This design was run with modified .lib files in place of the original ASAP7 PDK's. Gate delays, capacitances and power were changed (see the excerpt below), so these are not the results of the original ASAP7. The PDK's .lef, .gds and wire RC files are unchanged.

[src/rtl/elev_pkg.sv]
// Shared elevator definitions: door FSM state encoding and small elaboration helpers.
// The elevator main FSM decodes door_state with the same DOOR_* constants.
package elev_pkg;

  localparam int DOOR_STATE_W = 2;

  typedef enum logic [DOOR_STATE_W-1:0] {
    DOOR_CLOSED  = 2'd0,
    DOOR_OPENING = 2'd1,
    DOOR_DWELL   = 2'd2,
    DOOR_CLOSING = 2'd3
  } door_state_t;

  function automatic int max_int(input int a, input int b);
    return (a > b) ? a : b;
  endfunction

  function automatic logic door_is_busy(input door_state_t s);
    return s != DOOR_CLOSED;
  endfunction

endpackage

[src/rtl/tick_gen.sv]
// Prescaler: pulses tick for one cycle every TICK_DIV clocks; clr restarts the period so the
// next tick lands exactly TICK_DIV cycles after the clear takes effect.
module tick_gen #(
  parameter int TICK_DIV = 50_000_000
) (
  input  logic clk,
  input  logic rst,
  input  logic clr,
  output logic tick
);

  localparam int CNT_W = (TICK_DIV > 1) ? $clog2(TICK_DIV) : 1;
  localparam logic [CNT_W-1:0] LAST = CNT_W'(TICK_DIV - 1);

  logic [CNT_W-1:0] cnt;
  logic [CNT_W-1:0] cnt_next;

  always_comb begin
    cnt_next = cnt + CNT_W'(1);
    if (clr || cnt == LAST) begin
      cnt_next = '0;
    end
  end

  // tick is registered from the next count so it is high exactly while cnt == LAST
  always_ff @(posedge clk) begin
    if (rst) begin
      cnt  <= '0;
      tick <= 1'b0;
    end else begin
      cnt  <= cnt_next;
      tick <= (cnt_next == LAST);
    end
  end

endmodule

[src/rtl/door_ctrl.sv]
// Elevator door controller: CLOSED -> OPENING -> DWELL -> CLOSING -> CLOSED, timed in whole
// seconds from a local prescaler that restarts on every state change.
module door_ctrl
  import elev_pkg::*;
#(
  parameter int TICK_DIV  = 50_000_000,
  parameter int MOVE_SEC  = 2,
  parameter int DWELL_SEC = 10
) (
  input  logic                    clk,
  input  logic                    rst,
  input  logic                    arrive,
  input  logic                    open_btn,
  input  logic                    close_btn,
  input  logic                    obstruct,
  output logic                    sec_tick,
  output logic                    pause,
  output logic [DOOR_STATE_W-1:0] door_state,
  output logic                    busy,
  output logic                    done
);

  localparam int SEC_MAX = max_int(MOVE_SEC, DWELL_SEC);
  localparam int SEC_W   = $clog2(SEC_MAX + 1);
  localparam logic [SEC_W-1:0] MOVE_LAST  = SEC_W'(MOVE_SEC - 1);
  localparam logic [SEC_W-1:0] DWELL_LAST = SEC_W'(DWELL_SEC - 1);

  door_state_t      state;
  door_state_t      state_next;
  logic [SEC_W-1:0] sec_cnt;
  logic             hold;
  logic             reopen;
  logic             stroke_end;
  logic             dwell_end;
  logic             clr;
  logic             done_next;

  assign hold       = open_btn | obstruct;
  assign reopen     = obstruct | open_btn | arrive;
  assign stroke_end = sec_tick && (sec_cnt == MOVE_LAST);
  assign dwell_end  = sec_tick && (sec_cnt == DWELL_LAST);

  always_comb begin
    state_next = state;
    done_next  = 1'b0;
    case (state)
      DOOR_CLOSED: begin
        if (arrive || open_btn) begin
          state_next = DOOR_OPENING;
        end
      end
      DOOR_OPENING: begin
        if (stroke_end) begin
          state_next = DOOR_DWELL;
        end
      end
      DOOR_DWELL: begin
        // a held door (button or obstruction) suppresses both the timeout and close_btn
        if (!hold && (close_btn || dwell_end)) begin
          state_next = DOOR_CLOSING;
        end
      end
      DOOR_CLOSING: begin
        if (reopen) begin
          state_next = DOOR_OPENING;
        end else if (stroke_end) begin
          state_next = DOOR_CLOSED;
          done_next  = 1'b1;
        end
      end
      default: begin
        state_next = DOOR_CLOSED;
      end
    endcase
  end

  // Timing restarts on any state change and is frozen at zero while the door is held open
  assign clr = (state_next != state) || (state == DOOR_DWELL && hold);

  tick_gen #(
    .TICK_DIV(TICK_DIV)
  ) u_tick_gen (
    .clk (clk),
    .rst (rst),
    .clr (clr),
    .tick(sec_tick)
  );

  always_ff @(posedge clk) begin
    if (rst) begin
      sec_cnt <= '0;
    end else if (clr) begin
      sec_cnt <= '0;
    end else if (sec_tick) begin
      sec_cnt <= sec_cnt + SEC_W'(1);
    end
  end

  // Status outputs are registered from state_next so they move with the state register
  always_ff @(posedge clk) begin
    if (rst) begin
      state <= DOOR_CLOSED;
      pause <= 1'b0;
      busy  <= 1'b0;
      done  <= 1'b0;
    end else begin
      state <= state_next;
      pause <= (state_next == DOOR_DWELL);
      busy  <= door_is_busy(state_next);
      done  <= done_next;
    end
  end

  assign door_state = state;

endmodule

[config.mk]
export PLATFORM = asap7
export DESIGN_NAME = door_ctrl
export DESIGN_NICKNAME = d
export VERILOG_FILES = /design/src/rtl/elev_pkg.sv /design/src/rtl/tick_gen.sv /design/src/rtl/door_ctrl.sv
export SDC_FILE = /design/constraint.sdc
export NUM_CORES = 1
export LEC_CHECK = 0
export BC_NLDM_LIB_FILES = /design/modified/asap7sc7p5t_AO_RVT_FF_nldm_211120.lib /design/modified/asap7sc7p5t_INVBUF_RVT_FF_nldm_220122.lib /design/modified/asap7sc7p5t_OA_RVT_FF_nldm_211120.lib /design/modified/asap7sc7p5t_SIMPLE_RVT_FF_nldm_211120.lib /design/modified/asap7sc7p5t_SEQ_RVT_FF_nldm_220123.lib
export BUFFER_PORTS_ARGS = -buffer_cell BUFx4_ASAP7_75t_R
export CORE_MARGIN = 2.5
export CORE_UTILIZATION = 56
export CORNER = BC
export CTS_BUF_LIST = BUFx8_ASAP7_75t_R
export CTS_CLUSTER_SIZE = 16
export DETAILED_ROUTE_END_ITERATION = 10
export PLACE_DENSITY = 0.77
export SKIP_CTS_REPAIR_TIMING = 1
export SYNTH_ARGS = -nofsm -noshare
export SYNTH_HDL_FRONTEND = slang
export SYNTH_SLANG_ARGS = --single-unit
export TNS_END_PERCENT = 30
[constraint.sdc]
# times in ps, capacitances in fF
create_clock -name clk -period 290 [get_ports clk]
set_input_delay 29 -clock clk [delete_from_list [all_inputs] [get_ports clk]]
set_output_delay 29 -clock clk [all_outputs]
set_load 5 [all_outputs]
[asap7_excerpts/config.mk]
# From asap7/config.mk (excerpt)
# The design's config.mk overrides what is set with ?=.
export DONT_USE_CELLS          = *x1p*_ASAP7* *xp*_ASAP7*
export DONT_USE_CELLS          += SDF* ICG*
export IO_PLACER_H             ?= M4
export IO_PLACER_V             ?= M5
export MIN_ROUTING_LAYER       ?= M2
export MIN_CLK_ROUTING_LAYER   ?= M4
export MAX_ROUTING_LAYER       ?= M7
[asap7_excerpts/tech.lef]
# From asap7/lef/asap7_tech_1x_201209.lef (excerpt)
LAYER M2
  TYPE ROUTING ;
  DIRECTION HORIZONTAL ;
  WIDTH 0.018 ;
  PITCH 0.045 0.036 ;
END M2
LAYER M3
  TYPE ROUTING ;
  DIRECTION VERTICAL ;
  PITCH 0.036 ;
  WIDTH 0.018 ;
END M3
LAYER M4
  TYPE ROUTING ;
  DIRECTION HORIZONTAL ;
  PITCH 0.048 ;
  WIDTH 0.024 ;
END M4
LAYER M5
  TYPE ROUTING ;
  DIRECTION VERTICAL ;
  PITCH 0.048 ;
  WIDTH 0.024 ;
END M5
LAYER M6
  TYPE ROUTING ;
  DIRECTION HORIZONTAL ;
  PITCH 0.064 ;
  WIDTH 0.032 ;
END M6
LAYER M7
  TYPE ROUTING ;
  DIRECTION VERTICAL ;
  PITCH 0.064 ;
  WIDTH 0.032 ;
  TYPE ROUTING ;
  DIRECTION VERTICAL ;
END M7
# From asap7/lef/asap7sc7p5t_28_R_1x_220121a.lef (excerpt)
SITE asap7sc7p5t
  CLASS CORE ;
  SIZE 0.054 BY 0.270 ;
END asap7sc7p5t
[asap7_excerpts/setRC.tcl]
# From asap7/setRC.tcl (excerpt)
# kohm/um and fF/um, for estimates until the routed wires are extracted.
set_layer_rc -layer M2 -resistance 4.62311E-02 -capacitance 1.84542E-01
set_layer_rc -layer M3 -resistance 3.63251E-02 -capacitance 1.53955E-01
set_layer_rc -layer M4 -resistance 2.03083E-02 -capacitance 1.89434E-01
set_layer_rc -layer M5 -resistance 1.93005E-02 -capacitance 1.71593E-01
set_layer_rc -layer M6 -resistance 1.18619E-02 -capacitance 1.76146E-01
set_layer_rc -layer M7 -resistance 1.25311E-02 -capacitance 1.47030E-01
set_wire_rc -signal -resistance 3.23151E-02 -capacitance 1.73323E-01
set_wire_rc -clock -resistance 5.13971E-02 -capacitance 1.44549E-01
[asap7_excerpts/modified/cells.lib]
/* modified .lib: these are not the original PDK's values */
/* Excerpt of the modified library that the flow read. Cells: for some kinds of gate, the type with
   the most instances after synthesis of run 1. Some cells of the worst setup path after synthesis
   of run 1 are included. Some of that path's arcs have their delay table, with only the index
   points near the path's slews and loads. Further tables are examples, with their first few index
   points only. Units and nominal conditions, the same in each file, are given once. Other cells,
   attributes and tables are omitted. */
/* /design/modified/asap7sc7p5t_AO_RVT_FF_nldm_211120.lib (modified) */
library (asap7sc7p5t_AO_RVT_FF_nldm_211120) {
  delay_model : table_lookup;
  capacitive_load_unit (1,ff);
  leakage_power_unit : "1pW";
  time_unit : "1ps";
  voltage_unit : "1V";
  nom_voltage : 0.77;
  lu_table_template (delay_template_7x7_x1) {
    variable_1 : input_net_transition;
    variable_2 : total_output_net_capacitance;
  }
  cell (AO21x1_ASAP7_75t_R) {
    area : 0.08748;
    leakage_power () {
      value : 136.145;
    }
    pin (Y) {
      direction : output;
      function : "(A1 * A2) + (B)";
      timing () {
        related_pin : "A1";
        timing_sense : positive_unate;
        timing_type : combinational;
        cell_rise (delay_template_7x7_x1) {
          index_1 ("5, 10, 20");
          index_2 ("0.72, 1.44");
          values ( \
            "13.0438, 15.4501", \
            "13.9726, 16.3828", \
            "15.5103, 17.9647" \
          );
        }
      }
    }
    pin (A1) {
      direction : input;
      capacitance : 0.663409;
      rise_capacitance : 0.663409;
      fall_capacitance : 0.654409;
    }
    pin (A2) {
      direction : input;
      capacitance : 0.678565;
      rise_capacitance : 0.678565;
      fall_capacitance : 0.678381;
    }
    pin (B) {
      direction : input;
      capacitance : 0.678875;
      rise_capacitance : 0.670695;
      fall_capacitance : 0.678875;
    }
  }
}
/* /design/modified/asap7sc7p5t_INVBUF_RVT_FF_nldm_220122.lib (modified) */
library (asap7sc7p5t_INVBUF_RVT_FF_nldm_211120) {
  lu_table_template (delay_template_7x7_x1) {
    variable_1 : input_net_transition;
    variable_2 : total_output_net_capacitance;
  }
  cell (BUFx2_ASAP7_75t_R) {
    area : 0.0729;
    leakage_power () {
      value : 168.738;
    }
    pin (Y) {
      direction : output;
      function : "A";
      timing () {
        related_pin : "A";
        timing_sense : positive_unate;
        timing_type : combinational;
        cell_rise (delay_template_7x7_x1) {
          index_1 ("5, 10, 20");
          index_2 ("1.44, 2.88, 5.76");
          values ( \
            "13.7313, 16.206, 20.5942", \
            "15.3813, 17.8496, 22.2405", \
            "18.3052, 20.7582, 25.1379" \
          );
        }
      }
    }
    pin (A) {
      direction : input;
      capacitance : 0.450093;
      rise_capacitance : 0.450093;
      fall_capacitance : 0.449831;
    }
  }
  cell (INVx1_ASAP7_75t_R) {
    area : 0.04374;
    leakage_power () {
      value : 45.9888;
    }
    pin (Y) {
      direction : output;
      function : "!A";
      timing () {
        related_pin : "A";
        timing_sense : negative_unate;
        timing_type : combinational;
        cell_rise (delay_template_7x7_x1) {
          index_1 ("5, 10, 20");
          index_2 ("0.72, 1.44, 2.88");
          values ( \
            "6.07471, 8.38454, 12.9075", \
            "7.80342, 10.3514, 14.8541", \
            "10.2499, 13.6344, 18.9677" \
          );
        }
      }
    }
    pin (A) {
      direction : input;
      capacitance : 0.60167;
      rise_capacitance : 0.601637;
      fall_capacitance : 0.60167;
    }
  }
}
/* /design/modified/asap7sc7p5t_OA_RVT_FF_nldm_211120.lib (modified) */
library (asap7sc7p5t_OA_RVT_FF_nldm_211120) {
  lu_table_template (delay_template_7x7_x1) {
    variable_1 : input_net_transition;
    variable_2 : total_output_net_capacitance;
  }
  cell (OAI21x1_ASAP7_75t_R) {
    area : 0.11664;
    leakage_power () {
      value : 164.834;
    }
    pin (Y) {
      direction : output;
      function : "(!A1 * !A2) + (!B)";
      timing () {
        related_pin : "A1";
        timing_sense : negative_unate;
        timing_type : combinational;
        cell_rise (delay_template_7x7_x1) {
          index_1 ("5, 10");
          index_2 ("0.72, 1.44");
          values ( \
            "8.53899, 10.6848", \
            "10.2251, 12.3372" \
          );
        }
      }
    }
    pin (A1) {
      direction : input;
      capacitance : 1.43748;
      rise_capacitance : 1.43748;
      fall_capacitance : 1.42091;
    }
    pin (A2) {
      direction : input;
      capacitance : 1.25155;
      rise_capacitance : 1.25003;
      fall_capacitance : 1.25155;
    }
    pin (B) {
      direction : input;
      capacitance : 1.59951;
      rise_capacitance : 1.59879;
      fall_capacitance : 1.59951;
    }
  }
}
/* /design/modified/asap7sc7p5t_SIMPLE_RVT_FF_nldm_211120.lib (modified) */
library (asap7sc7p5t_SIMPLE_RVT_FF_nldm_250407) {
  lu_table_template (delay_template_7x7) {
    variable_1 : input_net_transition;
    variable_2 : total_output_net_capacitance;
  }
  power_lut_template (power_template_7x7) {
    variable_1 : input_transition_time;
    variable_2 : total_output_net_capacitance;
  }
  cell (AND3x1_ASAP7_75t_R) {
    area : 0.08748;
    cell_leakage_power : 93.4993;
    leakage_power () {
      value : 93.4993;
    }
    pin (Y) {
      direction : output;
      function : "(A * B * C)";
      internal_power () {
        related_pin : "C";
        rise_power (power_template_7x7) {
          index_1 ("5, 10");
          index_2 ("0.72, 1.44");
          values ( \
            "0.525081, 0.539341", \
            "0.509598, 0.523704" \
          );
        }
      }
    }
    pin (A) {
      direction : input;
      capacitance : 0.646789;
      rise_capacitance : 0.645898;
      fall_capacitance : 0.646789;
    }
    pin (B) {
      direction : input;
      capacitance : 0.606323;
      rise_capacitance : 0.606323;
      fall_capacitance : 0.595263;
    }
    pin (C) {
      direction : input;
      capacitance : 0.638963;
      rise_capacitance : 0.638963;
      fall_capacitance : 0.627143;
    }
  }
  cell (AND5x1_ASAP7_75t_R) {
    area : 0.11664;
    pin (Y) {
      direction : output;
      function : "(A * B * C * D * E)";
      timing () {
        related_pin : "C";
        timing_sense : positive_unate;
        timing_type : combinational;
        cell_rise (delay_template_7x7) {
          index_1 ("5, 10");
          index_2 ("5.76, 11.52");
          values ( \
            "31.5144, 43.4485", \
            "32.1593, 44.0998" \
          );
        }
      }
    }
    pin (A) {
      direction : input;
      capacitance : 0.560123;
      rise_capacitance : 0.558275;
      fall_capacitance : 0.560123;
    }
    pin (B) {
      direction : input;
      capacitance : 0.515829;
      rise_capacitance : 0.515829;
      fall_capacitance : 0.505799;
    }
    pin (C) {
      direction : input;
      capacitance : 0.51443;
      rise_capacitance : 0.51443;
      fall_capacitance : 0.503506;
    }
    pin (D) {
      direction : input;
      capacitance : 0.514111;
      rise_capacitance : 0.514111;
      fall_capacitance : 0.502588;
    }
    pin (E) {
      direction : input;
      capacitance : 0.554801;
      rise_capacitance : 0.554801;
      fall_capacitance : 0.542418;
    }
  }
  cell (NAND2x1_ASAP7_75t_R) {
    area : 0.08748;
    cell_leakage_power : 85.4367;
    leakage_power () {
      value : 85.4367;
    }
    pin (Y) {
      direction : output;
      function : "(!A) + (!B)";
      timing () {
        related_pin : "A";
        timing_sense : negative_unate;
        timing_type : combinational;
        cell_rise (delay_template_7x7) {
          index_1 ("5, 10, 20");
          index_2 ("0.72, 1.44, 2.88");
          values ( \
            "6.04885, 7.61062, 10.6465", \
            "7.3273, 8.8984, 11.9549", \
            "9.58955, 11.4589, 14.6359" \
          );
        }
      }
      internal_power () {
        related_pin : "B";
        rise_power (power_template_7x7) {
          index_1 ("5, 10");
          index_2 ("0.72, 1.44");
          values ( \
            "0.279711, 0.305815", \
            "0.255113, 0.277761" \
          );
        }
      }
    }
    pin (A) {
      direction : input;
      capacitance : 0.830815;
      rise_capacitance : 0.830815;
      fall_capacitance : 0.804889;
    }
    pin (B) {
      direction : input;
      capacitance : 0.832023;
      rise_capacitance : 0.830784;
      fall_capacitance : 0.832023;
    }
  }
  cell (NOR2x1_ASAP7_75t_R) {
    area : 0.08748;
    cell_leakage_power : 64.2221;
    leakage_power () {
      value : 64.2221;
    }
    pin (Y) {
      direction : output;
      function : "(!A * !B)";
      timing () {
        related_pin : "A";
        timing_sense : negative_unate;
        timing_type : combinational;
        cell_rise (delay_template_7x7) {
          index_1 ("5, 10, 20");
          index_2 ("0.72, 1.44, 2.88");
          values ( \
            "5.76612, 7.3715, 10.5114", \
            "6.80184, 8.45846, 11.6141", \
            "8.13618, 10.1113, 13.6177" \
          );
        }
      }
    }
    pin (A) {
      direction : input;
      capacitance : 0.947813;
      rise_capacitance : 0.915893;
      fall_capacitance : 0.947813;
    }
    pin (B) {
      direction : input;
      capacitance : 0.960645;
      rise_capacitance : 0.960645;
      fall_capacitance : 0.95894;
    }
  }
  cell (OR3x1_ASAP7_75t_R) {
    area : 0.08748;
    cell_leakage_power : 91.7364;
    leakage_power () {
      value : 91.7364;
    }
    pin (Y) {
      direction : output;
      function : "(A) + (B) + (C)";
      timing () {
        related_pin : "C";
        timing_sense : positive_unate;
        timing_type : combinational;
        cell_fall (delay_template_7x7) {
          index_1 ("10, 20, 40");
          index_2 ("0.72, 1.44, 2.88");
          values ( \
            "23.9337, 26.9104, 31.8499", \
            "25.9088, 28.8718, 33.8137", \
            "28.8681, 31.9289, 37.0134" \
          );
        }
      }
    }
    pin (A) {
      direction : input;
      capacitance : 0.712528;
      rise_capacitance : 0.712528;
      fall_capacitance : 0.711189;
    }
    pin (B) {
      direction : input;
      capacitance : 0.668374;
      rise_capacitance : 0.655591;
      fall_capacitance : 0.668374;
    }
    pin (C) {
      direction : input;
      capacitance : 0.704432;
      rise_capacitance : 0.690148;
      fall_capacitance : 0.704432;
    }
  }
  cell (XOR2x2_ASAP7_75t_R) {
    area : 0.16038;
    cell_leakage_power : 171.915;
    leakage_power () {
      value : 171.915;
    }
    pin (Y) {
      direction : output;
      function : "(A * !B) + (!A * B)";
      timing () {
        related_pin : "B";
        timing_sense : non_unate;
        timing_type : combinational;
        cell_rise (delay_template_7x7) {
          index_1 ("5, 10, 20");
          index_2 ("1.44, 2.88, 5.76");
          values ( \
            "24.2314, 26.902, 31.472", \
            "25.8999, 28.5782, 33.1366", \
            "28.9193, 31.5952, 36.156" \
          );
        }
      }
    }
    pin (A) {
      direction : input;
      capacitance : 1.08545;
      rise_capacitance : 1.0014;
      fall_capacitance : 1.08545;
    }
    pin (B) {
      direction : input;
      capacitance : 1.1791;
      rise_capacitance : 1.1791;
      fall_capacitance : 1.17197;
    }
  }
}
/* /design/modified/asap7sc7p5t_SEQ_RVT_FF_nldm_220123.lib (modified) */
library (asap7sc7p5t_SEQ_RVT_FF_nldm_220123) {
  lu_table_template (delay_template_7x7) {
    variable_1 : input_net_transition;
    variable_2 : total_output_net_capacitance;
  }
  power_lut_template (passive_power_template_7x1) {
    variable_1 : input_transition_time;
  }
  cell (DFFHQNx1_ASAP7_75t_R) {
    area : 0.2916;
    leakage_power () {
      value : 238.103;
    }
    pin (QN) {
      direction : output;
      function : "IQN";
      timing () {
        related_pin : "CLK";
        timing_sense : non_unate;
        timing_type : rising_edge;
        cell_fall (delay_template_7x7) {
          index_1 ("5, 10");
          index_2 ("2.88, 5.76");
          values ( \
            "51.9569, 63.0319", \
            "53.8687, 64.9425" \
          );
        }
      }
    }
    pin (CLK) {
      direction : input;
      capacitance : 0.568991;
      rise_capacitance : 0.564019;
      fall_capacitance : 0.568991;
      internal_power () {
        when : "(!D * !QN)";
        fall_power (passive_power_template_7x1) {
          index_1 ("5, 10");
          values ( \
            "1.1679, 1.15847" \
          );
        }
      }
    }
    pin (D) {
      direction : input;
      capacitance : 0.677272;
      rise_capacitance : 0.677272;
      fall_capacitance : 0.674989;
    }
    ff (IQN,IQNN) {
      clocked_on : "CLK";
      next_state : "!D";
    }
  }
}
(results with the modified .lib)
# ---- After elaboration in Yosys (flattened, before gate mapping)
# Cells that the tools add are included.
dict set report totals {
  ff_bits 36
  out_inout_bits 6
  inputBits 6
  elab_cells 42
}
dict set report classes {
  bitwise_logic 3
  eq_ne 9
  addsub 2
  n_mux 8
  reduce_logical 13
}
# op count
set ops {}
lappend ops {{== test 26 bit, second input constant} 2}
lappend ops {{adder 26 x 1 -> 26 bit, second input constant} 1}
lappend ops {{2-to-1 mux 26 bit} 1}
lappend ops {{2-to-1 mux 2 bit} 5}
lappend ops {{one-hot mux 2 bit (4 select lines)} 1}
lappend ops {{== test 2 bit, second input constant} 3}
lappend ops {{adder 4 x 1 -> 4 bit, second input constant} 1}
lappend ops {{== test 4 x 1 -> 1 bit, second input constant} 1}
lappend ops {{== test 4 bit, second input constant} 1}
lappend ops {{logical AND 1 bit} 4}
lappend ops {{logical OR 1 bit} 4}
lappend ops {{OR reduction 3 bit} 1}
lappend ops {{== test 2 x 1 -> 1 bit, second input constant} 1}
lappend ops {{logical NOT 2 bit} 1}
lappend ops {{inequality test 2 bit} 1}
lappend ops {{OR 1 bit} 2}
lappend ops {{nonzero test 2 bit} 1}
lappend ops {{OR reduction 2 bit} 1}
lappend ops {{logical NOT 1 bit} 1}
lappend ops {{2-to-1 mux 1 bit} 1}
lappend ops {{inverter 1 bit} 1}

# ---- Depth between registers and ports, before layout
# Gate-level depths: netlist of run 1.
dict set report depth {
  depth_word 11
  ltp_mapped 9
  ltp_nobuf 6
}

# ---- Hierarchy
# A second synthesis of run 1 with hierarchy kept.
dict set report unflattened {
  cells_unflattened 204
  hier_area_um2 26.288
}
# module cells_per_inst area_each_um2 seq_area_each_um2 instances
set by_module_without_submodules {}
lappend by_module_without_submodules {tick_gen 149 19.421 7.873 1}
lappend by_module_without_submodules {door_ctrl 55 6.867 2.624 1}

# ---- Worst setup path after synthesis of run 1
# Ideal clock, no wire load.
dict set report synth_timing {
  path_kind {reg-to-reg}
  start {reg u_tick_gen.cnt[2]}
  end {reg u_tick_gen.tick}
  t_required_ps 270.8
  path_slack_ps -3.3
  setup_time_ps 19.2
  path_stages_with_launch 7
  period_less_slack_ps 293.3
  n_path_buf 0
  arrival_ps 274.2
  path_cell_list {DFFHQNx1 OR5x2 OR3x2 OR4x1 OR3x1 XOR2x2 AND5x1}
}
dict set report synth_between {
  elab_chain_len 4
  elab_cells_between_ends 5
  classes_between {add/sub: 1; eq/ne: 2; mux: 1; reduce/logical: 1}
}
# element line_no
set synth_lines {}
lappend synth_lines {{from (decl)} tick_gen.sv:15} ;# logic [CNT_W-1:0] cnt;
lappend synth_lines {{from (signal assigned)} tick_gen.sv:31} ;# cnt <= cnt_next;
lappend synth_lines {{branches (longest 2 deep; another with adder 26 x 1 -> 26 bit)} n/a}
lappend synth_lines {{2-to-1 mux 26 bit *} tick_gen.sv:20} ;# if (clr || cnt == LAST) begin
lappend synth_lines {{== test 26 bit *} tick_gen.sv:32} ;# tick <= (cnt_next == LAST);
lappend synth_lines {{to (signal assigned)} tick_gen.sv:32}
lappend synth_lines {{to (decl)} tick_gen.sv:9} ;# output logic tick
# Every way passes the cells marked *.
# A chain may end at the register's enable or synchronous reset.

# ---- Worst setup path after layout of run 1
dict set report layout_timing {
  start {reg u_tick_gen.cnt[4]}
  end {reg u_tick_gen.tick}
}
# Same word-level chain as after synthesis.

# ---- Cells and area after synthesis of run 1, for the excerpt's cell types
# lib_cell count area_um2
set synth_cell_usage {}
lappend synth_cell_usage {DFFHQNx1 36 10.498}
lappend synth_cell_usage {AND3x1 26 2.274}
lappend synth_cell_usage {INVx1 23 1.006}
lappend synth_cell_usage {NAND2x1 15 1.312}
lappend synth_cell_usage {OR3x1 14 1.225}
lappend synth_cell_usage {OAI21x1 8 0.933}
lappend synth_cell_usage {BUFx2 8 0.583}
lappend synth_cell_usage {XOR2x2 7 1.123}
lappend synth_cell_usage {AO21x1 6 0.525}
lappend synth_cell_usage {AND5x1 5 0.583}
lappend synth_cell_usage {NOR2x1 5 0.437}
lappend synth_cell_usage {{other types (19)} 52 5.817}
lappend synth_cell_usage {total 205 26.317}

# ---- Cell delays on the worst setup path before layout of run 1
# Ideal clock, no wire load.
dict set report synth_launch {
  path_kind {reg-to-reg}
  launch_clock_arrival_ps 0.0
}
# lib_cell pins edges input_slew_ps load_fF cell_delay_ps
set synth_arcs {}
lappend synth_arcs {DFFHQNx1 {CLK -> QN} {rise -> fall} 0.0 3.49 52.4}
lappend synth_arcs {OR5x2 {C -> Y} {fall -> fall} 34.5 4.60 57.2}
lappend synth_arcs {OR3x2 {B -> Y} {fall -> fall} 26.3 6.13 42.6}
lappend synth_arcs {OR4x1 {C -> Y} {fall -> fall} 25.6 3.13 42.7}
lappend synth_arcs {OR3x1 {C -> Y} {fall -> fall} 25.8 1.77 30.9}
lappend synth_arcs {XOR2x2 {B -> Y} {fall -> rise} 16.1 1.08 27.1}
lappend synth_arcs {AND5x1 {C -> Y} {rise -> rise} 8.3 0.68 21.4}
dict set report synth_capture {
  arrival_ps 274.2
  t_required_ps 270.8
  path_slack_ps -3.3
}

(results with the modified .lib)
==> results by stage, run 1 <==
Logic synthesis:
- The number of synthesized register bits is 36.
- The cell taking the most area after synthesis is DFFHQNx1_ASAP7_75t_R.
- Each instance of the synthesized netlist takes up on average 0.128 sq um.
- Counting distinct cell types in the post-synthesis netlist gives 30.
- By area the synthesized netlist is led by DFFHQNx1_ASAP7_75t_R, AND3x1_ASAP7_75t_R, NAND2x1_ASAP7_75t_R, OR3x1_ASAP7_75t_R, OR4x1_ASAP7_75t_R.
- Of the synthesized area, sequential elements account for 39.9%.
- The synthesized netlist net count is 211.
- The xor/xnor share of the synthesized area is 6.70%.
- For this run, the number of Yosys warnings is 1.
- The simple-gate share of the synthesized area is 36.0%.
- The top cell type's share of synthesized area is 39.9%.
- The largest family of logic cells by synthesized area is simple AND/OR/NAND/NOR gates.
- Summing the areas of all fa, ha and maj instances in the mapped netlist gives 0% of the synthesized area.
- The synthesized netlist devotes 9.14% of its cell area to compound gates.
- The number of instances in the synthesized netlist is 205.
- Summing every instance area after synthesis gives 26.3 sq um.

Route:
- In the routed design, unresolved DRC markers number 0.
- Once detail routing completed, the nets flagged for antenna violations numbered 0.
- The post-detailed-routing wire length is 470 um.
- The first detailed-routing pass took 4 iterations.
- Using the TritonRoute via totals, the vias-per-cell ratio works out to 6.67.
- The initial DRC count is 25.
- Dividing the detail-routed wire length by the instance count gives 1.72 um.
- The detailed router placed 1,822 vias in this run.

Timing:
- The number of endpoints failing setup at the final stage is 0.
- The worst path in the final design needs a cycle of 273 ps, including I/O delays and setup.
- Setup repair after global routing left no endpoint under its margin.
- The final-report max-slew violation count is 0.
- The final cycle utilization of the critical path is 94.0%.
- In the post-route analysis, the smallest setup slack over all paths is 17.4 ps.
- In this run the tightest slew margin relative to its limit is 78.2%.
- The top achievable clock speed is 3670 MHz.
- The clock arrives with 2.14 ps of skew.
- The transition time of the tightest slew-check pin is 69.8 ps.
- For the final routed database, the setup TNS stands at 0 ps.
- The number of endpoints with negative hold slack in the final report was 0.

Critical path:
- By startpoint and endpoint, the worst setup path is classified as flop to flop.
- The number of buffers and inverters on the critical path is 0.
- The top fanout value on the critical path is 5.
- The critical path goes through OR5x2, OR3x2, OR4x1, OR3x1, XOR2x2, AND5x1.
- On the critical path, the stage with the largest delay is an instance of DFFHQNx1_ASAP7_75t_R.
- The critical path arrival is 301 ps.
- The worst path required time is 319 ps.
- The kind of start point of the critical path is a flop.
- STA classifies the critical path endpoint as a flop.
- In this design, the largest share of critical-path delay is due to simple AND/OR/NAND/NOR gates.
- On the worst path, the slowest cell contributes a delay of 51 ps.

Floorplan:
- The I/O pin count is 12.
- The die covers 141 sq um.
- The number of standard-cell rows in the floorplan is 24.
- The core region is 44.1 sq um.
- The chip width is 11.9 um.
- For this configuration, the core starts out at a cell density of 59.7%.
- The floorplan step set the die height to 11.9 um.

Clock tree:
- After clock tree synthesis, the clock-pin slew on the worst setup and hold paths is 12 ps.
- The clock network latency to the later pin of the worst-skew pair is 38 ps.
- The clock sink total is 36.
- The CTS buffer count is 5.
- The H-tree was split into 2 levels.
- In this run the deepest clock path goes through 2 buffers.
- The TritonCTS clock tree is built.
- The root buffer cell chosen for the clock tree is BUFx8_ASAP7_75t_R.

Place:
- The placer's final routability congestion estimate is 0.589.
- The worst slack after detailed placement is 13.0 ps.
- Detailed placement finished with a half-perimeter wire length of 358 um.
- The post-placement cell count is 266.
- Port buffering added 11 buffers.

Cells and area:
- In the layout the commonest cells are DFFHQNx1_ASAP7_75t_R, AND3x1_ASAP7_75t_R, INVx1_ASAP7_75t_R.
- The library cell used most frequently in the layout, excluding fill and tap cells, is DFFHQNx1_ASAP7_75t_R.
- The area growth from synthesis to layout is 13.9%.
- In the final layout, the share of cells above drive strength 1 is 29.3%.
- The number of nets in the layout is 231.
- The final cell count without fillers is 273.
- The count of antenna diodes in the layout is 0.

Global route:
- The via count of the first global-routing pass is 1,728.
- Summed over all layers, the global routing overflow is 0.
- The wire length of the first global-routing pass is 763 um.
- Entering global routing, the biggest net connects 19 pins.
- Across every metal layer, demand over resource in global routing totals 4.20%.

Run:
- The max-capacitance violation count is 0.

Pwr:
- Across the VDD grid, the largest voltage drop is 3.59 mV.
- The leakage power summed over all cells is 30.0 nW.
- The power density relative to cell area is 16,800 mW/mm^2.

Worst hold path:
- The worst min-delay path class is input pin to flop.

Status:
- The run finished with clean final reports.
## Yosys cell counts, drive strengths merged
| master | n |
|---|---|
| AND2 | 7 |
| NOR2 | 5 |
| NAND2 | 15 |
| OA22 | 1 |
| XOR2 | 7 |
| OA31 | 1 |
| AND5 | 5 |
| AND4 | 2 |
| DFFHQN | 36 |
| BUF | 13 |
| OR2 | 9 |
| INV | 23 |
| AO21 | 6 |
| AND3 | 26 |
| XNOR2 | 4 |
| OR3 | 15 |
| OR5 | 5 |
| AO22 | 1 |
| OA21 | 1 |
| NOR3 | 1 |
| OA211 | 1 |
| OAI21 | 8 |
| AOI21 | 2 |
| OR4 | 11 |
## power by group
part,switching [mW],total [mW],internal (mW)
logic,0.0127,0.0257,0.0130
clock network,0.0656,0.175,0.109
registers,0.000702,0.303,0.302
## worst paths after layout
check	start	to	slack, ps	cells after the start
setup / recovery	u_tick_gen.cnt[4]$_SDFF_PP0_	u_tick_gen.tick$_SDFF_PP0_	17	6
hold / removal	rst	door_state[0]$_SDFF_PP0_	3	2
setup reg to reg	u_tick_gen.cnt[4]$_SDFF_PP0_	u_tick_gen.tick$_SDFF_PP0_	17	6
hold reg to reg	u_tick_gen.cnt[4]$_SDFF_PP0_	u_tick_gen.cnt[4]$_SDFF_PP0_	50	2
## cell type report
class / instances / area (sq um)
clock buffers: 5 / 0.875
clock inverters: 2 / 0.117
fillers: 241 / 14.1
inverters: 23 / 1.01
multi-input cells: 133 / 13.6
flip-flops and latches: 36 / 10.5
well taps: 48 / 1.40
repair buffers: 26 / 2.43
## state kept, by name (all words and copies together) (netlist names)
| signal | cells |
|---|---|
| busy | 1 |
| u_tick_gen.cnt | 26 |
| pause | 1 |
| done | 1 |
| door_state | 2 |
| sec_cnt | 4 |
| u_tick_gen.tick | 1 |
## metrics by stage
| stage | total power, mW | cell area (sq um) | hold WS, ps | util [%] |
|---|---|---|---|---|
| after floorplan | 0.333 | 26.3 | 33.4 | - |
| after global placement | 0.338 | 29.0 | 43.3 | 65.7 |
| after detailed placement | 0.338 | 29.0 | 43.4 | 65.7 |
| after CTS | 0.505 | 30.0 | 2.31 | 68.0 |
| after global routing | 0.510 | 30.0 | 3.09 | 68.0 |
| final | 0.503 | 30.0 | 2.73 | 68.0 |
## routing by layer
metal	up-vias	wire, um	track usage [%]
M1	740	-	-
M2	989	185	8.66
M3	84	248	9.05
M4	9	29	1.16
M5	0	7	1.33
M6	0	0	0
M7	-	0	0
## kinds of logic (layout without fill, tap and decap cells)
group	after synthesis	after routing
AOI/OAI and AO/OA	21	21
xor gates and xnor gates	11	11
buffers and inverters	36	56
DFF	36	36
and+or+nand+nor	101	101
Power figures use the tool's default switching activity.
==> run 2, diff against run 1 <==
CORE_ASPECT_RATIO = 1.2   (was not set)
(results with the modified .lib)
==> run 2 against run 1 <==
Compared with the run above:
- count of clock-buffer cells in the layout did not move
- core utilization fell by 1.8 points
- register-to-register slack improved by 6 ps
- power barely moved
- critical path type unchanged
- highest routed layer unchanged
==> results by stage, run 2 (synthesized netlist as in run 1, its figures left out) <==
Timing:
- The largest clock skew in the final design is 1.91 ps.
- Setup repair after global routing left no endpoint under its margin.
- The final-report max-slew violation count is 0.
- The number of endpoints with negative hold slack in the final report is 0.
- The final critical-path required period is 267 ps.
- The number of endpoints failing setup at the final stage is 0.
- The final cycle utilization of the critical path is 92.0%.
- Measured against its own limit, the worst slew margin works out to 78.6%.
- The transition time of the tightest slew-check pin is 68.3 ps.
- The smallest setup slack after layout is 23.2 ps.
- The top achievable clock speed is 3750 MHz.

Place:
- The quantity of I/O buffers inserted on ports is 11.
- The post-placement cell count is 270.
- Summing all placed instances gives a cell area of 29.0 sq um.
- The placer's final routability congestion estimate is 0.527.
- The wire-length estimate of the detail-placed layout is 348 um.
- OpenSTA, run right after detailed placement, puts the worst setup slack at 24.6 ps.

Pwr:
- The peak supply drop is 3.75 mV.
- For this design the ratio of total power to cell area is 16,800 mW/mm^2.
- The leakage power summed over all cells is 29.4 nW.
- The overall power after layout is 0.503 mW.

Cells and area:
- Ranked by flip-flop count, first place goes to u_tick_gen.cnt.
- The count of antenna diodes in the layout is 0.
- The register area is 10.5 sq um.
- The flip-flop count of the largest register after layout is 26.
- The area growth from synthesis to layout is 13.9%.
- The finished cells cover 30.0 sq um.
- Leaving out fill and tap cells, the most frequent cells in the layout are DFFHQNx1_ASAP7_75t_R, AND3x1_ASAP7_75t_R, INVx1_ASAP7_75t_R.
- The commonest non-fill, non-tap cell in the layout is DFFHQNx1_ASAP7_75t_R.
- After the last flow step, the layout net total stands at 229.
- The share of cells above drive strength 1 is 28.7%.
- After filler insertion, the fill cell instance count of the layout stands at 254.
- The final cell count without fillers is 277.
- The multi-input combinational cell area is 13.6 sq um.

Global route:
- The via count of the first global-routing pass is 1,730.
- The first global-routing pass estimated 758 um of wire.
- Global routing finished with a remaining overflow of 0.
- Entering global routing, the biggest net connects 19 pins.
- The all-layer global routing usage is 4.14%.

Route:
- The post-route DRC violation count is 0.
- The first-pass detailed-route iteration total is 2.
- The routed length on M2 is 166 um.
- The initial DRC count is 46.
- The via count is 1,762.
- Summed over all nets, wire length on M3 after detailed routing comes to 239 um.
- The routed design uses 25 um of M4 wire.
- The detail route stage leaves a number of antenna-violating nets equal to 0.
- The number of vias per cell after detailed routing is 6.36.
- The average detailed-routed wire length per instance is 1.60 um.
- Summed over all layers, the routed wires come to 443 um.

Clock tree:
- The largest buffer count on any clock path is 2.
- The TritonCTS clock tree is built.
- Clock-pin slew was measured on the worst setup and hold paths at 12 ps.
- The later pin in the worst-skew pair is clocked with a latency of 38 ps.
- Counting the buffers created by CTS gives 5.
- The clock root buffer is BUFx8_ASAP7_75t_R.
- The clock drives 36 sinks.
- The total number of H-tree levels is 2.

Critical path:
- The standard cell with the maximum stage delay on the critical path is DFFHQNx1_ASAP7_75t_R.
- The worst reg-to-reg setup slack is 23 ps.
- For this run, the slowest stage of the critical path takes 47 ps.
- Walking the worst path, the cells encountered are BUFx3, OR5x1, OR3x1, OR5x1, OA211x2, AND2x4, AND2x2.
- The worst setup path is of the flop to flop kind.
- The category of cells accounting for the largest share of critical-path delay is simple AND/OR/NAND/NOR gates.
- The top fanout value on the critical path is 18.
- The type of destination of the critical path is a flop.
- The number of buffers and inverters on the critical path is 1.
- STA classifies the critical path startpoint as a flop.
- The critical path arrival is 301 ps.
- The cell type with the highest occurrence count on the critical path is OR5x1_ASAP7_75t_R.
- STA puts the critical path data required time at 324 ps.

Worst hold path:
- The min-delay analysis places its worst path in the category input pin to flop.

Floorplan:
- In this run the horizontal extent of the chip is 11.3 um.
- The die is 12.5 um tall.
- 12 I/O pins were placed.
- The total die area is 141 sq um.
- The area of the core is 45.3 sq um.
- The effective utilization at floorplan is 58.1%.
- Row generation in the floorplan step produced 27 rows.

Run:
- Max-cap violations in this run came to 0.

Status:
- The run finished with clean final reports.
==> run 2: changes by cell type in the layout (fill, tap and decap cells not counted) <==
cell,before,now
BUFx3_ASAP7_75t_R,15,13
==> run 2: path summary, 6_finish.rpt <==
path | cells past startpoint | endpoint | startpoint
worst max register to register | 7 | u_tick_gen.cnt[21]$_SDFF_PP0_ | u_tick_gen.cnt[3]$_SDFF_PP0_
worst max-delay path | 7 | u_tick_gen.cnt[21]$_SDFF_PP0_ | u_tick_gen.cnt[3]$_SDFF_PP0_
worst min register to register | 2 | u_tick_gen.cnt[4]$_SDFF_PP0_ | u_tick_gen.cnt[4]$_SDFF_PP0_
worst min-delay path | 2 | door_state[0]$_SDFF_PP0_ | rst
==> run 2: through the flow <==
step	TNS, ps	hold slack [ps]	utilization [%]
6_report	0	2.86	66.2
5_1_grt	0	1.74	66.2
4_1_cts	0	2.67	66.2
3_5_place_dp	0	43.7	64.0
3_3_place_gp	0	43.0	64.0
2_1_floorplan	-0.891	33.4	-
==> run 2: layout make-up <==
class / instances / area share (%)
tap: 54 / 5.25
sequential: 36 / 35.0
multi-input combinational: 133 / 45.5
clock inverter: 2 / 0.389
clock buffer: 5 / 2.92
inverter: 23 / 3.36
timing repair buffer: 24 / 7.54
==> run 2: worst register-to-register path, stage by stage, from the launching register on <==
cell and delay (ps):
DFFHQNx1_ASAP7_75t_R 47, BUFx3_ASAP7_75t_R 20, OR5x1_ASAP7_75t_R 39, OR3x1_ASAP7_75t_R 39, OR5x1_ASAP7_75t_R 41, OA211x2_ASAP7_75t_R 37, AND2x4_ASAP7_75t_R 20, AND2x2_ASAP7_75t_R 21
==> run 2: routing by layer <==
metal | GRT usage (%) | share of wire (%) | vias up
M1 | - | - | 736
M2 | 7.69 | 37 | 951
M3 | 9.24 | 54 | 61
M4 | 1.64 | 5.6 | 14
M5 | 1.30 | 2.5 | 0
M6 | 0 | 0 | 0
M7 | 0 | 0 | -
==> run 2: where the power goes <==
group          internal, mW  total [mW]  leakage, nW  switching (mW)
combinational        0.0130      0.0256         18.5          0.0126
clock                 0.109       0.175         1.57          0.0654
sequential            0.302       0.303         9.34        0.000682
